**config.mk**
```make
export PLATFORM = ihp-sg13g2
export DESIGN_NAME = lcd_instruction_queue_sender
export DESIGN_NICKNAME = d
export VERILOG_FILES = /design/src/rtl/lcd_pkg.sv /design/src/rtl/lcd_cmd_fifo.sv /design/src/rtl/lcd_instruction_queue_sender.sv
export SDC_FILE = /design/constraint.sdc
export NUM_CORES = 1
export LEC_CHECK = 0
export ABC_AREA = 0
export BUFFER_PORTS_ARGS = -buffer_cell sg13g2_buf_2
export CAP_MARGIN = 20
export CORE_MARGIN = 22
export CORE_UTILIZATION = 60
export CTS_CLUSTER_SIZE = 6
export DETAILED_ROUTE_END_ITERATION = 16
export HOLD_SLACK_MARGIN = 0.05
export PLACE_DENSITY_LB_ADDON = 0.05
export SLEW_MARGIN = 20
export SYNTH_ARGS = -nofsm -noshare
export SYNTH_HDL_FRONTEND = slang
export SYNTH_SLANG_ARGS = --single-unit
```
**constraint.sdc**
```tcl
create_clock -name clk -period 1.7 [get_ports clk]
set_clock_uncertainty 0.05 [all_clocks]
set_input_delay 0.34 -clock clk [delete_from_list [all_inputs] [get_ports clk]]
set_output_delay 0.34 -clock clk [all_outputs]
set_load 0.005 [all_outputs]
```
**src/rtl/lcd_pkg.sv**
```systemverilog
// Shared types and constants for the LCD instruction sender: FSM states, default timing,
// and the command decode that picks the long completion wait.
package lcd_pkg;

  typedef enum logic [2:0] {
    IDLE,
    SETUP,
    PULSE,
    HOLD,
    GAP,
    WAIT
  } lcd_state_t;

  localparam int DEF_T_SETUP      = 2;
  localparam int DEF_T_PULSE      = 12;
  localparam int DEF_T_HOLD       = 1;
  localparam int DEF_T_NIBBLE_GAP = 50;
  localparam int DEF_T_CMD_WAIT   = 2000;
  localparam int DEF_T_LONG_WAIT  = 82000;

  localparam logic [7:0] CMD_CLEAR = 8'h01;
  localparam logic [7:0] CMD_HOME  = 8'h02;

  function automatic int max_of(input int a, input int b);
    return (a > b) ? a : b;
  endfunction

  // Clear display and return home (0x01..0x03 with RS=RW=0) need the long settle time.
  function automatic logic is_long_cmd(input logic rs, input logic rw, input logic [7:0] dat);
    return !rs && !rw && ((dat & ~(CMD_CLEAR | CMD_HOME)) == 8'h00) &&
           ((dat & (CMD_CLEAR | CMD_HOME)) != 8'h00);
  endfunction

endpackage

```
**src/rtl/lcd_cmd_fifo.sv**
```systemverilog
// Synchronous FIFO holding {init_mode, RS, RW, data}; pushes are dropped when full and
// pops are ignored when empty, so the level never over- or underflows.
module lcd_cmd_fifo #(
  parameter int WIDTH = 11,
  parameter int DEPTH = 4,
  localparam int AW = $clog2(DEPTH)
) (
  input  logic             clk,
  input  logic             reset,
  input  logic             push,
  input  logic [WIDTH-1:0] push_data,
  input  logic             pop,
  output logic [WIDTH-1:0] pop_data,
  output logic             full,
  output logic             empty,
  output logic [AW:0]      level
);

  logic [WIDTH-1:0] mem [DEPTH];
  logic [AW-1:0]    wr_ptr;
  logic [AW-1:0]    rd_ptr;
  logic             do_push;
  logic             do_pop;

  assign full     = (level == (AW+1)'(DEPTH));
  assign empty    = (level == '0);
  assign do_push  = push && !full;
  assign do_pop   = pop && !empty;
  assign pop_data = mem[rd_ptr];

  always_ff @(posedge clk) begin
    if (do_push) mem[wr_ptr] <= push_data;
  end

  // Power-of-two depth lets the pointers wrap naturally.
  always_ff @(posedge clk) begin
    if (reset) begin
      wr_ptr <= '0;
      rd_ptr <= '0;
      level  <= '0;
    end else begin
      if (do_push) wr_ptr <= wr_ptr + 1'b1;
      if (do_pop)  rd_ptr <= rd_ptr + 1'b1;
      case ({do_push, do_pop})
        2'b10:   level <= level + 1'b1;
        2'b01:   level <= level - 1'b1;
        default: ;
      endcase
    end
  end

endmodule

```
**src/rtl/lcd_instruction_queue_sender.sv**
```systemverilog
// Queues LCD instructions and plays them out on an HD44780-style bus (4- or 8-bit) with
// setup/E-pulse/hold timing, a nibble gap and a per-command completion wait.
module lcd_instruction_queue_sender
  import lcd_pkg::*;
#(
  parameter int DB_WIDTH     = 4,
  parameter int FIFO_DEPTH   = 4,
  parameter int T_SETUP      = DEF_T_SETUP,
  parameter int T_PULSE      = DEF_T_PULSE,
  parameter int T_HOLD       = DEF_T_HOLD,
  parameter int T_NIBBLE_GAP = DEF_T_NIBBLE_GAP,
  parameter int T_CMD_WAIT   = DEF_T_CMD_WAIT,
  parameter int T_LONG_WAIT  = DEF_T_LONG_WAIT
) (
  input  logic                          clk,
  input  logic                          reset,
  input  logic                          instruction_valid,
  input  logic [9:0]                    instruction,
  input  logic                          init_mode,
  output logic                          instruction_ready,
  output logic                          LCD_RS,
  output logic                          LCD_RW,
  output logic                          LCD_E,
  output logic [DB_WIDTH-1:0]           DB,
  output logic                          busy,
  output logic [$clog2(FIFO_DEPTH):0]   fifo_level
);

  localparam int T_MAX = max_of(max_of(max_of(T_SETUP, T_PULSE), max_of(T_HOLD, T_NIBBLE_GAP)),
                                max_of(T_CMD_WAIT, T_LONG_WAIT));
  localparam int CW = $clog2(T_MAX + 1);

  localparam logic [CW-1:0] C_SETUP = CW'(T_SETUP - 1);
  localparam logic [CW-1:0] C_PULSE = CW'(T_PULSE - 1);
  localparam logic [CW-1:0] C_HOLD  = CW'(T_HOLD - 1);
  localparam logic [CW-1:0] C_GAP   = CW'(T_NIBBLE_GAP - 1);
  localparam logic [CW-1:0] C_CMD   = CW'(T_CMD_WAIT - 1);
  localparam logic [CW-1:0] C_LONG  = CW'(T_LONG_WAIT - 1);

  logic [10:0] pop_data;
  logic        fifo_full;
  logic        fifo_empty;
  logic        pop;

  lcd_cmd_fifo #(
    .WIDTH (11),
    .DEPTH (FIFO_DEPTH)
  ) u_fifo (
    .clk       (clk),
    .reset     (reset),
    .push      (instruction_valid),
    .push_data ({init_mode, instruction}),
    .pop       (pop),
    .pop_data  (pop_data),
    .full      (fifo_full),
    .empty     (fifo_empty),
    .level     (fifo_level)
  );

  lcd_state_t          state, state_n;
  logic [CW-1:0]       cnt, cnt_n;
  logic                e_n, rs_n, rw_n;
  logic [DB_WIDTH-1:0] db_n;
  logic [7:0]          dat_q, dat_n;
  logic                init_q, init_n;
  logic                low_q, low_n;
  logic [DB_WIDTH-1:0] db_first;
  logic [DB_WIDTH-1:0] db_second;
  logic                second_pending;

  if (DB_WIDTH == 8) begin : g_db8
    assign db_first  = pop_data[7:0];
    assign db_second = dat_q;
  end else begin : g_db4
    assign db_first  = pop_data[7:4];
    assign db_second = dat_q[3:0];
  end

  assign second_pending    = (DB_WIDTH == 4) && !init_q && !low_q;
  assign instruction_ready = !fifo_full;
  assign busy              = (state != IDLE) || !fifo_empty;

  always_comb begin
    state_n = state;
    cnt_n   = cnt;
    e_n     = 1'b0;
    rs_n    = LCD_RS;
    rw_n    = LCD_RW;
    db_n    = DB;
    dat_n   = dat_q;
    init_n  = init_q;
    low_n   = low_q;
    pop     = 1'b0;
    case (state)
      IDLE: begin
        if (!fifo_empty) begin
          pop     = 1'b1;
          state_n = SETUP;
          cnt_n   = C_SETUP;
          init_n  = pop_data[10];
          rs_n    = pop_data[9];
          rw_n    = pop_data[8];
          dat_n   = pop_data[7:0];
          db_n    = db_first;
          low_n   = 1'b0;
        end
      end
      SETUP: begin
        if (cnt == '0) begin
          state_n = PULSE;
          cnt_n   = C_PULSE;
          e_n     = 1'b1;
        end else begin
          cnt_n = cnt - 1'b1;
        end
      end
      PULSE: begin
        if (cnt == '0) begin
          state_n = HOLD;
          cnt_n   = C_HOLD;
        end else begin
          cnt_n = cnt - 1'b1;
          e_n   = 1'b1;
        end
      end
      HOLD: begin
        if (cnt == '0) begin
          if (second_pending) begin
            state_n = GAP;
            cnt_n   = C_GAP;
          end else begin
            state_n = WAIT;
            cnt_n   = is_long_cmd(LCD_RS, LCD_RW, dat_q) ? C_LONG : C_CMD;
          end
        end else begin
          cnt_n = cnt - 1'b1;
        end
      end
      GAP: begin
        if (cnt == '0) begin
          state_n = SETUP;
          cnt_n   = C_SETUP;
          db_n    = db_second;
          low_n   = 1'b1;
        end else begin
          cnt_n = cnt - 1'b1;
        end
      end
      WAIT: begin
        if (cnt == '0) state_n = IDLE;
        else           cnt_n   = cnt - 1'b1;
      end
      default: state_n = IDLE;
    endcase
  end

  // Bus outputs are registered; DB/RS/RW keep their last value while idle.
  always_ff @(posedge clk) begin
    if (reset) begin
      state  <= IDLE;
      cnt    <= '0;
      LCD_E  <= 1'b0;
      LCD_RS <= 1'b0;
      LCD_RW <= 1'b0;
      DB     <= '0;
      dat_q  <= '0;
      init_q <= 1'b0;
      low_q  <= 1'b0;
    end else begin
      state  <= state_n;
      cnt    <= cnt_n;
      LCD_E  <= e_n;
      LCD_RS <= rs_n;
      LCD_RW <= rw_n;
      DB     <= db_n;
      dat_q  <= dat_n;
      init_q <= init_n;
      low_q  <= low_n;
    end
  end

endmodule

```
**ihp-sg13g2_excerpts/config.mk**
```make
# Some lines of ihp-sg13g2/config.mk
# A value set with ?= is a default, which the design's own settings replace.
export DONT_USE_CELLS += \
sg13g2_lgcp_1 \
sg13g2_sighold \
sg13g2_slgcp_1 \
sg13g2_dfrbp_2
export IO_PLACER_V ?= Metal2
export IO_PLACER_H ?= Metal3
export CORE_MARGIN ?= 17.5
export PLACE_DENSITY ?= 0.65
export MIN_ROUTING_LAYER    ?= Metal2
export MAX_ROUTING_LAYER    ?= Metal5
```
**ihp-sg13g2_excerpts/tech.lef**
```lef
# Some lines of ihp-sg13g2/lef/sg13g2_tech.lef
LAYER Metal1
  TYPE ROUTING ;
  DIRECTION HORIZONTAL ;
  PITCH 0.42 ;
  WIDTH 0.16 ;
END Metal1
LAYER Metal2
  TYPE ROUTING ;
  DIRECTION VERTICAL ;
  PITCH 0.48 ;
  WIDTH 0.20 ;
END Metal2
LAYER Metal3
  TYPE ROUTING ;
  DIRECTION HORIZONTAL ;
  PITCH 0.42 ;
  WIDTH 0.20 ;
END Metal3
LAYER Metal4
  TYPE ROUTING ;
  DIRECTION VERTICAL ;
  PITCH 0.48 ;
  WIDTH 0.20 ;
END Metal4
LAYER Metal5
  TYPE ROUTING ;
  DIRECTION HORIZONTAL ;
  PITCH 0.42 ;
  WIDTH 0.20 ;
END Metal5
# Some lines of ihp-sg13g2/lef/sg13g2_stdcell.lef
SITE CoreSite
  CLASS CORE ;
  SIZE 0.48 BY 3.78 ;
END CoreSite
```
**ihp-sg13g2_excerpts/setRC.tcl**
```tcl
# Some lines of ihp-sg13g2/setRC.tcl
# Resistance in kohm and capacitance in pF, per um of wire. Final timing uses extracted values instead.
set_layer_rc -layer Metal2 -resistance 2.53519E-03 -capacitance 1.69121E-04
set_layer_rc -layer Metal3 -resistance 1.54329E-03 -capacitance 1.82832E-04
set_layer_rc -layer Metal4 -resistance 6.31424E-04 -capacitance 1.66454E-04
set_layer_rc -layer Metal5 -resistance 6.84051E-04 -capacitance 8.57431E-05
set_wire_rc -signal -resistance 2.07259E-03 -capacitance 1.73072E-04
set_wire_rc -clock -resistance 2.48603E-03 -capacitance 1.44812E-04
```
**ihp-sg13g2_excerpts/cells.lib**
```liberty
/* Excerpt of the cell library that the flow read, with its values unchanged. Cells: for some kinds
   of gate, the type with the most total area after synthesis (run 1). It also covers part of the
   worst setup path after layout (run 1). Some of that path's arcs have their delay table, in full.
   Everything else is left out. */
/* ihp-sg13g2/lib/sg13g2_stdcell_typ_1p20V_25C.lib */
library (sg13g2_stdcell_typ_1p20V_25C) {
  delay_model : table_lookup;
  capacitive_load_unit (1,pf);
  leakage_power_unit : "1pW";
  time_unit : "1ns";
  voltage_unit : "1V";
  input_threshold_pct_fall : 50;
  input_threshold_pct_rise : 50;
  nom_temperature : 25;
  nom_voltage : 1.2;
  output_threshold_pct_fall : 50;
  output_threshold_pct_rise : 50;
  slew_lower_threshold_pct_fall : 20;
  slew_lower_threshold_pct_rise : 20;
  slew_upper_threshold_pct_fall : 80;
  slew_upper_threshold_pct_rise : 80;
  operating_conditions (sg13g2_stdcell_typ_1p20V_25C) {
    process : 1;
    temperature : 25;
    voltage : 1.2;
  }
  lu_table_template (TIMING_DELAY_7x7ds1) {
    variable_1 : input_net_transition;
    variable_2 : total_output_net_capacitance;
  }
  cell (sg13g2_a21oi_1) {
    area : 9.072;
    cell_leakage_power : 114.477;
    pin (Y) {
      direction : "output";
      function : "!((A1*A2)+B1)";
    }
    pin (A1) {
      direction : "input";
      capacitance : 0.00301392;
      rise_capacitance : 0.00298592;
      fall_capacitance : 0.00304192;
    }
    pin (A2) {
      direction : "input";
      capacitance : 0.00304949;
      rise_capacitance : 0.00309582;
      fall_capacitance : 0.00300316;
    }
    pin (B1) {
      direction : "input";
      capacitance : 0.00287829;
      rise_capacitance : 0.0029488;
      fall_capacitance : 0.00280779;
    }
  }
  cell (sg13g2_dfrbpq_1) {
    area : 48.9888;
    cell_leakage_power : 510.516;
    pin (Q) {
      direction : "output";
      function : "IQ";
      timing () {
        related_pin : "CLK";
        timing_sense : non_unate;
        timing_type : rising_edge;
        cell_fall (TIMING_DELAY_7x7ds1) {
          index_1 ("0.0186, 0.0966, 0.174, 0.3294, 0.6408, 1.263, 2.5074");
          index_2 ("0.001, 0.0234, 0.039, 0.0648, 0.108, 0.18, 0.3");
          values ( \
            "0.154285, 0.209118, 0.243731, 0.300859, 0.396453, 0.555453, 0.820278", \
            "0.191894, 0.246853, 0.281603, 0.338701, 0.434144, 0.593605, 0.857955", \
            "0.217177, 0.272107, 0.306819, 0.363899, 0.459339, 0.618299, 0.883161", \
            "0.253708, 0.308658, 0.343414, 0.400468, 0.495945, 0.654813, 0.919667", \
            "0.304544, 0.359502, 0.394272, 0.451322, 0.546755, 0.705678, 0.97054", \
            "0.373717, 0.428682, 0.463415, 0.520528, 0.615938, 0.774976, 1.03977", \
            "0.460282, 0.51517, 0.549932, 0.607023, 0.702482, 0.861511, 1.12629" \
          );
        }
      }
    }
    pin (CLK) {
      direction : "input";
      capacitance : 0.00276968;
      rise_capacitance : 0.00296935;
      fall_capacitance : 0.00253673;
    }
    pin (D) {
      direction : "input";
      capacitance : 0.00141962;
      rise_capacitance : 0.00140953;
      fall_capacitance : 0.00142972;
    }
    pin (RESET_B) {
      direction : "input";
      capacitance : 0.00508666;
      rise_capacitance : 0.00509659;
      fall_capacitance : 0.00507838;
    }
    ff (IQ,IQN) {
      clear : "RESET_B'";
      clocked_on : "CLK";
      next_state : "D";
    }
  }
  cell (sg13g2_mux2_1) {
    area : 18.144;
    cell_leakage_power : 246.339;
    pin (X) {
      direction : "output";
      function : "(!S*A0)+(S*A1)";
    }
    pin (A0) {
      direction : "input";
      capacitance : 0.00278055;
      rise_capacitance : 0.00282301;
      fall_capacitance : 0.00273808;
    }
    pin (A1) {
      direction : "input";
      capacitance : 0.00288461;
      rise_capacitance : 0.0029269;
      fall_capacitance : 0.00284232;
    }
    pin (S) {
      direction : "input";
      capacitance : 0.00505031;
      rise_capacitance : 0.00509659;
      fall_capacitance : 0.00500403;
    }
  }
  cell (sg13g2_nand2_1) {
    area : 7.2576;
    cell_leakage_power : 81.2456;
    pin (Y) {
      direction : "output";
      function : "!(A*B)";
      timing () {
        related_pin : "A";
        timing_sense : negative_unate;
        timing_type : combinational;
        cell_fall (TIMING_DELAY_7x7ds1) {
          index_1 ("0.0186, 0.0966, 0.174, 0.3294, 0.6408, 1.263, 2.5074");
          index_2 ("0.001, 0.0234, 0.039, 0.0648, 0.108, 0.18, 0.3");
          values ( \
            "0.0301493, 0.124142, 0.187883, 0.29313, 0.469409, 0.762919, 1.25192", \
            "0.0529312, 0.165599, 0.230177, 0.335584, 0.511926, 0.805905, 1.2946", \
            "0.0657727, 0.201198, 0.27019, 0.377409, 0.55381, 0.84744, 1.33675", \
            "0.083334, 0.257155, 0.338092, 0.455491, 0.636576, 0.930417, 1.41947", \
            "0.108238, 0.339725, 0.442995, 0.58445, 0.789091, 1.09727, 1.58804", \
            "0.142924, 0.458353, 0.594399, 0.778627, 1.03151, 1.38982, 1.91688", \
            "0.191579, 0.617376, 0.80621, 1.05328, 1.38733, 1.84044, 2.47157" \
          );
        }
      }
    }
    pin (A) {
      direction : "input";
      capacitance : 0.00288593;
      rise_capacitance : 0.00292764;
      fall_capacitance : 0.00284422;
    }
    pin (B) {
      direction : "input";
      capacitance : 0.00297812;
      rise_capacitance : 0.00309603;
      fall_capacitance : 0.0028602;
    }
  }
}
```
Cells and area after synthesis (run 1), for the excerpt's cell types.
Instances and area: dfrbpq_1 (count 90, area 4409.0 µm²); mux2_1 (count 49, area 889.1 µm²); a21oi_1 (count 45, area 408.2 µm²); nand2_1 (count 53, area 384.7 µm²); types not in the excerpt (32) (count 196, area 2202.6 µm²); all cells (count 433, area 8293.5 µm²).

Slew, load and delay along the final worst setup path (run 1). With extracted wires. A load is pins plus wire; the timer also models wire resistance, so a delay can differ from the table's value at that load.

Kind: register to output. Launch clock arrival: 0.3330 ns.

Arcs: dfrbpq_1 (timing arc CLK->Q, edges rise->fall, wire delay to the input 0.0000 ns, input transition 0.0351 ns, load 0.0220 pF, arc delay 0.2136 ns); buf_1 (timing arc A->X, edges fall->fall, wire delay to the input 0.0000 ns, input transition 0.0752 ns, load 0.0234 pF, arc delay 0.1326 ns); nor3_1 (timing arc A->Y, edges fall->rise, wire delay to the input 0.0001 ns, input transition 0.0789 ns, load 0.0080 pF, arc delay 0.1593 ns); nand2_1 (timing arc A->Y, edges rise->fall, wire delay to the input 0.0001 ns, input transition 0.1400 ns, load 0.0286 pF, arc delay 0.2076 ns); buf_2 (timing arc A->X, edges fall->fall, wire delay to the input 0.0004 ns, input transition 0.1802 ns, load 0.0080 pF, arc delay 0.1324 ns).

Arrival time: 1.1792 ns. Required time: 1.3100 ns. Setup slack: 0.1308 ns.

==> results of run 1 <==
Yosys cell counts (2+ instances only):
library cell	instances
nor2b_1	4
inv_1	10
nor3_2	3
buf_1	17
nor4_2	2
or2_1	8
or3_1	5
a21oi_1	45
xnor2_1	4
o21ai_1	16
nor3_1	22
nand2_1	53
dfrbpq_1	90
nand4_1	5
a22oi_1	3
buf_2	10
nor2_2	2
and2_1	3
mux4_1	11
nor4_1	6
nand3_1	9
a221oi_1	3
nor2_1	30
xor2_1	2
nand2b_1	9
mux2_1	49
a21oi_2	3
cell families after synthesis:
family / synth area share, %
flops: 53.2
compound gates: 8.27
mux: 15.8
xor+xnor: 1.05
other cells: 0.0875
buf+inv: 3.96
simple gates: 17.7
where the power goes:
part | switching (mW) | internal, mW
Clock | 0.530 | 0.720
Sequential | 0.355 | 3.73
Combinational | 1.44 | 1.18
metrics by stage:
step	utilization [%]	total power, mW	area [µm²]	cells	setup slack (ns)
2_1_floorplan	-	6.07	8940	522	0.389
3_3_place_gp	68.4	6.62	9090	543	0.164
3_5_place_dp	68.4	6.69	9090	543	0.135
4_1_cts	71.6	7.96	9510	566	0.108
5_1_grt	71.7	8.40	9530	568	0.00311
6_report	71.7	7.95	9530	568	0.131
how the worst max path moves through the flow:
stage | from | end | slack (ns) | cells after the start
final | state[0]$_SDFFE_PP0P_ | busy | 0.13 | 4
after global routing | state[0]$_SDFFE_PP0P_ | busy | 0.003 | 4
after CTS | state[0]$_SDFFE_PP0P_ | busy | 0.11 | 4
after detailed placement | cnt[5]$_SDFFE_PP0P_ | DB[2]$_SDFFE_PP0P_ | 0.14 | 8
after global placement | cnt[5]$_SDFFE_PP0P_ | cnt[7]$_SDFFE_PP0P_ | 0.16 | 8
after floorplan | cnt[11]$_SDFFE_PP0P_ | cnt[10]$_SDFFE_PP0P_ | 0.39 | 8
registers in the layout, indices dropped and copies added, names as in the netlist, named ones only:
| signal | count |
|---|---|
| DB | 4 |
| LCD_E | 1 |
| LCD_RS | 1 |
| LCD_RW | 1 |
| cnt | 17 |
| dat_q | 8 |
| init_q | 1 |
| low_q | 1 |
| state | 3 |
| u_fifo.level | 3 |
| u_fifo.mem | 44 |
| u_fifo.rd_ptr | 2 |
| u_fifo.wr_ptr | 2 |
cell type report:
| class | instances | area, µm² |
|---|---|---|
| timing repair buffer | 52 | 437 |
| clock inverter | 6 | 32.7 |
| clock buffer | 17 | 392 |
| inverter | 10 | 54.4 |
| sequential | 90 | 4410 |
| multi-input combinational | 303 | 3550 |
| fill | 588 | 3750 |
| tie | 90 | 653 |
per-layer routing:
metal	up-vias	part of all wire [%]
Metal1	1781	-
Metal5	-	0.22
Metal2	1535	57
Metal4	5	3.3
Metal3	86	40
worst max-delay path, delay by kind of cell (launching register included):
kind,cells,cell delay (ns)
AND/OR/NAND/NOR,2,0.37
buffers and inverters,2,0.26
flip-flops,1,0.21
repair_timing:
| action | in CTS | in global routing |
|---|---|---|
| endpoints found under the setup margin | 0 | 4 |
| hold buffers | 0 | 0 |
| setup buffers | 0 | 2 |
| resized for setup | 0 | 1 |
==> impl_metrics.ini, run 1 <==
[floorplan]
pin_count = 26
core_um2 = 13300
initial_utilization_pct = 62.4
die_h_um = 162
tap_cells = 0
die_width_um = 162
die_area_um2 = 26100
rows = 30

[global_route]
grt.metal3_usage_pct = 10.6
use_metal4_pct = 0
grt_pass1_wl_um = 21700
gr-total-overflow = 0
use_metal2_pct = 19.8
grt_pass1_vias = 3413
antenna_found_initial = 0
grt_util_all_layers_pct = 7.32
top_usage_layer = Metal2
grt_max_degree = 17

[flow_run]
cap_viol_max_count = 0

[sta]
clock.fmax_mhz = 637
final_hold_viol_count = 0
finalMaxSlewViolations = 0
fin_hold_ws_ns = 0.133
finalSetupViolations = 0
tns_ns = 0
worst_pin_slew_ns = 0.404
min_period_ns = 1.57
drv_fanout = 1
rsz0062_at_grt = false
maxSlewHeadroom_pct = 83.9
fin_crit_sh_pct = 92.3

[final_layout]
layout_common_cells = 90 x dfrbpq_1, 90 x tiehi, 53 x nand2_1
drive_above_1_share_pct = 10.7
num_antenna_cells = 0
finalNetCount = 578
area_growth_syn_to_layout_pct = 14.9

[worst_setup_path]
cp_cell_sequence = buf_1, nor3_1, nand2_1, buf_2
startpoint_type = register
cp.arrival_ns = 1.18
path_max_fanout = 6
slowest_stage = dfrbpq_1
critical_path_required_ns = 1.31
rr_startpoint = cnt[5]$_SDFFE_PP0P_
path_class = register to output port
rr_endpoint = cnt[7]$_SDFFE_PP0P_
r2r_slack_ns = 0.17
crit_path_end_kind = output port
slowest_delay_ns = 0.21
reg2reg_depth = 8

[logic_synthesis]
postSynthAreaPerCell_um2 = 19.2
syn-instance-count = 433
ys_warn_count = 1
synth.ff_latch_count = 90
synth.distinct_cells = 36
ys_seq_area_share_pct = 53.2
synth_ff_type = dfrbpq_1
yosys-top-cells-area = dfrbpq_1 53%, mux2_1 11%, mux4_1 5.1%
synth_area_leader_cell = dfrbpq_1
syn_area_um2 = 8290
synth_top_area_share_pct = 53.2

[drt]
route.detailed.drc = 0
wirelength_um = 13300
dr.pass1.iters = 5
wl_per_cell_um = 23.5
viasPerCell = 6.00
wl_metal2_um = 7540
dr.first_iter.drc_count = 205
wl_metal3_um = 5330
wl_metal4_um = 441
antenna_left = 0
num_vias = 3407

[cts]
cts.root.buffer_cell = buf_4
cts.htree.levels = 4
clkTransAtPathRegs_ns = 0.04
numClockSinks = 90
cts_buffer_depth = 2
cts_buffers = 17
clk_latency_ns = 0.33
cts_tree = done

[power_and_ir_drop]
ir_drop_mv = 11.7
leakage_nw = 289
cellPowerDensity_nw_per_um2 = 835

[worst_hold_path]
hp-class = primary input to register
hp-start = reset
min_path_cells = 2
min_to = cnt[3]$_SDFFE_PP0P_

[placement]
place_congestion = 0.499
io_buffers = 25
dp_hpwl_um = 10100

[status]
status = finished with violations
violations = max-fanout violations
Power figures use the tool's default switching activity.
==> inputs of run 2 (changes only) <==
--- a/config.mk
+++ b/config.mk
@@ -17,4 +17,5 @@
 export SLEW_MARGIN = 20
 export SYNTH_ARGS = -nofsm -noshare
 export SYNTH_HDL_FRONTEND = slang
+export SYNTH_HIERARCHICAL = 1
 export SYNTH_SLANG_ARGS = --single-unit
==> run 2 against run 1 <==
The run still ends with max-fanout violations unresolved. Non-clock buffer count rose by 13. Setup slack improved by 0.015 ns. Wire length rose by 6.6%. Power fell by 11%. Critical path type is now register to register.
==> impl_metrics.ini, run 2 <==
[logic_synthesis]
synth.ff_latch_count = 90
ys_warn_count = 4
postSynthAreaPerCell_um2 = 19.4
synth_ff_type = dfrbpq_1
synthMuxAreaShare_pct = 15.2
synth_top_area_share_pct = 50.7
yosys-top-cells-area = dfrbpq_1 51%, mux2_1 9.0%, mux4_1 4.8%
synth_compound_area_share_pct = 7.49
syn-instance-count = 449
synth_most_common_cell = dfrbpq_1
synth.distinct_cells = 41
ys_seq_area_share_pct = 50.7
synth_area_leader_cell = dfrbpq_1
synth-simple-area-share_pct = 20.2
ys_top_cells_by_count = 90 x dfrbpq_1, 45 x a21oi_1, 43 x mux2_1, 43 x nand2_1, 35 x nor2_1
synth_comb_area_leader = simple AND/OR/NAND/NOR gates
syn_area_um2 = 8690
synth-xor-area-share_pct = 0.835

[power_and_ir_drop]
p_clk_share_pct = 17.6
p_sw_share_pct = 26.5
seqPwrFrac_pct = 55.1
p_int_mw = 5.17
ir_drop_mv = 12.5
cellPowerDensity_nw_per_um2 = 710
leakage_nw = 307
power_frac_comb_pct = 27.3
netSwitchingPower_mw = 1.87

[global_route]
use_metal2_pct = 20.3
grt_max_degree = 17
grt_pass1_vias = 3669
grt_util_all_layers_pct = 7.44
top_usage_layer = Metal2
use_metal4_pct = 0.103
grt_pass1_wl_um = 23000
antenna_found_initial = 0
grt.metal3_usage_pct = 10.5
gr-total-overflow = 0

[status]
violations = max-fanout violations
status = finished with violations

[sta]
fin_crit_sh_pct = 91.4
worst_pin_slew_ns = 0.378
final_hold_viol_count = 0
drv_fanout = 1
finalMaxSlewViolations = 0
clock.fmax_mhz = 643
rsz0062_at_grt = false
finalSetupViolations = 0
maxSlewHeadroom_pct = 84.9
tns_ns = 0
min_period_ns = 1.55
fin_hold_ws_ns = 0.172
worst_slack_ns = 0.146

[cts]
clkTransAtPathRegs_ns = 0.03
cts.root.buffer_cell = buf_4
postCtsHoldBufs = 0
numClockSinks = 90
cts_buffers = 17
cts_tree = done
cts.htree.levels = 4
cts_buffer_depth = 2
clk_latency_ns = 0.33

[final_layout]
final_cells = 600
finalNetCount = 610
largest_reg_flops = 44
num_antenna_cells = 0
final_util_pct = 70.5
drive_above_1_share_pct = 12.5
area_growth_syn_to_layout_pct = 14.1
top_register = u_fifo/mem
layout_common_cells = 90 x dfrbpq_1, 90 x tiehi, 45 x a21oi_1
largestRegisters = u_fifo/mem x44, cnt x17, dat_q x8

[worst_setup_path]
r2r_slack_ns = 0.15
path_max_fanout = 7
slowest_stage = nand4_1
cp_cell_sequence = nor4_1, nand4_1, buf_1, nor4_1, or3_1, a21oi_1, nor3_1
crit_start = cnt[7]$_SDFFE_PP0P_
startpoint_type = register
endpoint = cnt[8]$_SDFFE_PP0P_
rr_endpoint = cnt[8]$_SDFFE_PP0P_
path_class = register to register
reg2reg_depth = 7
crit_path_frequent_cell = nor4_1
crit_path_end_kind = register
slowest_delay_ns = 0.28
cp.arrival_ns = 1.70
critical_path_required_ns = 1.84
rr_startpoint = cnt[7]$_SDFFE_PP0P_

[floorplan]
initial_utilization_pct = 61.8
pin_count = 26
tap_cells = 0
core_um2 = 14100
die_width_um = 164
rows = 31
die_h_um = 164
die_area_um2 = 27000

[drt]
dr.first_iter.drc_count = 184
wl_metal2_um = 8000
wirelength_um = 14200
wl_metal3_um = 5670
dr.pass1.iters = 4
num_vias = 3652
viasPerCell = 6.09
antenna_left = 0
route.detailed.drc = 0
wl_per_cell_um = 23.7
wl_metal4_um = 533

[placement]
place_ws_ns = 0.160
dp.cells = 574
io_buffers = 25
dp_hpwl_um = 11200
place_congestion = 0.510

[flow_run]
cap_viol_max_count = 0

[worst_hold_path]
hp-class = primary input to register
==> run 2: changes by cell type after synthesis, sizes merged, moves of 3 or more <==
| cell | delta |
|---|---|
| a21oi | -3 |
| buf | -5 |
| inv | +3 |
| nand2 | -10 |
| nand4 | -3 |
| nor2 | +4 |
| nor2b | +6 |
| nor3 | +9 |
| nor4 | +8 |
==> run 2: worst min-delay path by stage <==
stage               cells past startpoint  slack (ns)                          to             startpoint
floorplan                               2        0.23         init_q$_SDFFE_PP0P_    init_q$_SDFFE_PP0P_
global placement                        2        0.24       dat_q[5]$_SDFFE_PP0P_  dat_q[5]$_SDFFE_PP0P_
detailed placement                      2        0.25         init_q$_SDFFE_PP0P_    init_q$_SDFFE_PP0P_
CTS                                     2        0.15  u_fifo/mem[2][2]$_DFFE_PP_         instruction[2]
global route                            2        0.14  u_fifo/mem[3][6]$_DFFE_PP_         instruction[6]
finish                                  2        0.17  u_fifo/mem[3][6]$_DFFE_PP_         instruction[6]
==> run 2: cell families after synthesis <==
family / Yosys count
AO/OA/AOI/OAI: 69
XOR/XNOR: 5
buffers and inverters: 38
flip-flops: 90
multiplexers: 60
other: 2
AND/OR/NAND/NOR: 185
==> run 2: repair_timing <==
item / 4_1_cts / 5_1_grt
endpoints found under the setup margin: 1 / 1
resized for setup: 1 / 0
setup buffers: 0 / 3
endpoints found under the hold margin: 0 / 0
pin swaps: 0 / 1
==> run 2: per-layer routing <==
metal	vias to the layer above	share of wire (%)
Metal1	1888	-
Metal2	1660	56
Metal3	102	40
Metal4	2	3.7
Metal5	-	0.021
==> run 2: final cells by class <==
class	count	area (µm²)
clock buffer	17	392
clock inverter	6	32.7
fill	670	4140
inverter	13	70.8
multi-input combinational	319	3810
sequential	90	4410
tie	90	653
timing repair buffer	65	550
==> run 2: stage by stage <==
| stage | total power [mW] | area (µm²) |
|---|---|---|
| finish | 7.04 | 9920 |
| global route | 7.39 | 9920 |
| CTS | 7.05 | 9900 |
| detailed placement | 5.80 | 9460 |
| global placement | 5.74 | 9460 |
| floorplan | 5.39 | 9330 |
==> run 2: power groups by stage <==
stage          logic, mW  registers (mW)  clock network, mW
6_report            1.92            3.88               1.24
5_1_grt             2.13            3.92               1.34
2_1_floorplan       1.58            3.81                  0
4_1_cts             1.90            3.88               1.27
3_3_place_gp        1.85            3.89                  0
3_5_place_dp        1.89            3.91                  0
==> run 2: worst max-delay path: cells and delay by family, from the launching register on <==
kind            cells  cell delay (ns)
simple gates        5             0.91
flops               1             0.21
buf+inv             1             0.19
compound gates      1             0.05
==> inputs of run 3 (changes only) <==
--- a/config.mk
+++ b/config.mk
@@ -10,6 +10,7 @@
 export CAP_MARGIN = 20
 export CORE_MARGIN = 22
 export CORE_UTILIZATION = 60
+export CTS_BUF_LIST = sg13g2_buf_8 sg13g2_buf_16
 export CTS_CLUSTER_SIZE = 6
 export DETAILED_ROUTE_END_ITERATION = 16
 export HOLD_SLACK_MARGIN = 0.05
==> run 3 against run 2 <==
Core utilization up 2.4 points. Critical endpoint unchanged. Sequential power about the same. Critical path depth did not move. Critical path type unchanged. Non-clock buffer count down 3. Clock power increased by 65%. Via count shrank 0.88%. Register-to-register slack about the same. Count of clock-buffer cells in the layout did not move. The flow still finishes with violations (max-fanout violations). Design area is 3.4% higher. Largest power group unchanged.
==> impl_metrics.ini, run 3 (same netlist as run 2, synthesis figures left out) <==
[status]
status = finished with violations
violations = max-fanout violations

[floorplan]
pin_count = 26
core_um2 = 14100
tap_cells = 0
die_area_um2 = 27000
initial_utilization_pct = 61.8
die_width_um = 164
die_h_um = 164
rows = 31

[sta]
fin_hold_ws_ns = 0.216
worst_pin_slew_ns = 0.384
clock.fmax_mhz = 645
rsz0062_at_grt = false
maxSlewHeadroom_pct = 84.7
final_hold_viol_count = 0
fin_crit_sh_pct = 91.2
min_period_ns = 1.55
tns_ns = 0
finalSetupViolations = 0
finalMaxSlewViolations = 0
drv_fanout = 1

[global_route]
grt_pass1_vias = 3689
gr-total-overflow = 0
antenna_found_initial = 0
grt_pass1_wl_um = 23300
grt_util_all_layers_pct = 7.54
grt_max_degree = 17

[cts]
cts.root.buffer_cell = buf_8
cts_buffer_depth = 2
cts_setup_buffers = 0
cts_tree = done
postCtsHoldBufs = 0
cts_buffers = 17
cts.htree.levels = 4
clk_latency_ns = 0.29
clkTransAtPathRegs_ns = 0.03
numClockSinks = 90

[final_layout]
finalNetCount = 607
num_antenna_cells = 0
layout_common_cells = 90 x dfrbpq_1, 90 x tiehi, 45 x a21oi_1
area_growth_syn_to_layout_pct = 17.9
largestRegisters = u_fifo/mem x44, cnt x17, dat_q x8
drive_above_1_share_pct = 12.6
final_cell_area_um2 = 10300
top_register = u_fifo/mem
largest_reg_flops = 44

[worst_setup_path]
path_max_fanout = 7
path_class = register to register
critical_path_required_ns = 1.80
startpoint_type = register
reg2reg_depth = 7
crit_path_end_kind = register
cp.arrival_ns = 1.65

[flow_run]
cap_viol_max_count = 0

[power_and_ir_drop]
seqPwrFrac_pct = 49.5
ir_drop_mv = 12.0
cellPowerDensity_nw_per_um2 = 767
power_frac_comb_pct = 24.5
total_power_mw = 7.86
p_clk_share_pct = 26.0
netSwitchingPower_mw = 1.99
p_sw_share_pct = 25.3
p_int_mw = 5.87
leakage_nw = 301

[drt]
wl_metal2_um = 8170
viasPerCell = 6.06
antenna_left = 0
wl_metal3_um = 5750
wl_per_cell_um = 24.0
num_vias = 3620
wirelength_um = 14300
dr.pass1.iters = 4
route.detailed.drc = 0
dr.first_iter.drc_count = 211
wl_metal4_um = 409

[placement]
dpl-instance-area_um2 = 9460
dp_hpwl_um = 11200
place_congestion = 0.510
io_buffers = 25

[worst_hold_path]
hp-class = primary input to register
min_path_cells = 2
[run 3: cell count changes in the layout (fill, tap and decap cells not counted)]
cell and change:
buf_4 -1, buf_8 -15, buf_1 -3, buf_16 +16
[run 3: worst max-delay path: stages, from the launching register on]
cell,delay (ns)
dfrbpq_1,0.23
nor4_2,0.21
nand4_1,0.26
buf_1,0.19
nor4_1,0.16
or3_1,0.15
a21oi_1,0.06
nor3_1,0.10
[run 3: power groups by stage]
stage,Combinational [mW],Clock (mW),Sequential (mW)
detailed placement,1.89,0,3.91
finish,1.93,2.04,3.89
global route,2.12,2.15,3.93
global placement,1.85,0,3.89
CTS,1.90,2.08,3.89
floorplan,1.58,0,3.81
[run 3: layout make-up]
type,count,area [µm²]
clock buffer,17,749
clock inverter,6,32.7
fill,621,3810
inverter,13,70.8
multi-input combinational,319,3810
sequential,90,4410
tie,90,653
timing repair buffer,62,528
[run 3: timing repair]
action,CTS,global route
hold endpoints to repair,0,0
endpoints found under the setup margin,0,5
resized for setup,0,1
[run 3: per-stage QoR]
| step | instances | util [%] | setup WS [ns] |
|---|---|---|---|
| 6_report | 597 | 72.9 | 0.149 |
| 5_1_grt | 597 | 72.9 | 0.0176 |
| 4_1_cts | 597 | 72.9 | 0.00986 |
| 3_5_place_dp | 574 | 67.3 | 0.160 |
| 3_3_place_gp | 574 | 67.3 | 0.174 |
| 2_1_floorplan | 537 | - | 0.146 |
[run 3: metal layers]
layer / part of all wire [%] / GRT usage [%]
Metal5: 0 / 0
Metal3: 40 / 10.9
Metal2: 57 / 20.3
Metal4: 2.9 / 0.103
[run 3: path summary, 6_finish.rpt]
kind,start,end,slack (ns)
max reg2reg,cnt[1]$_SDFFE_PP0P_,cnt[8]$_SDFFE_PP0P_,0.15
min reg2reg,init_q$_SDFFE_PP0P_,init_q$_SDFFE_PP0P_,0.26
min,instruction[2],u_fifo/mem[2][2]$_DFFE_PP_,0.22
max,cnt[1]$_SDFFE_PP0P_,cnt[8]$_SDFFE_PP0P_,0.15
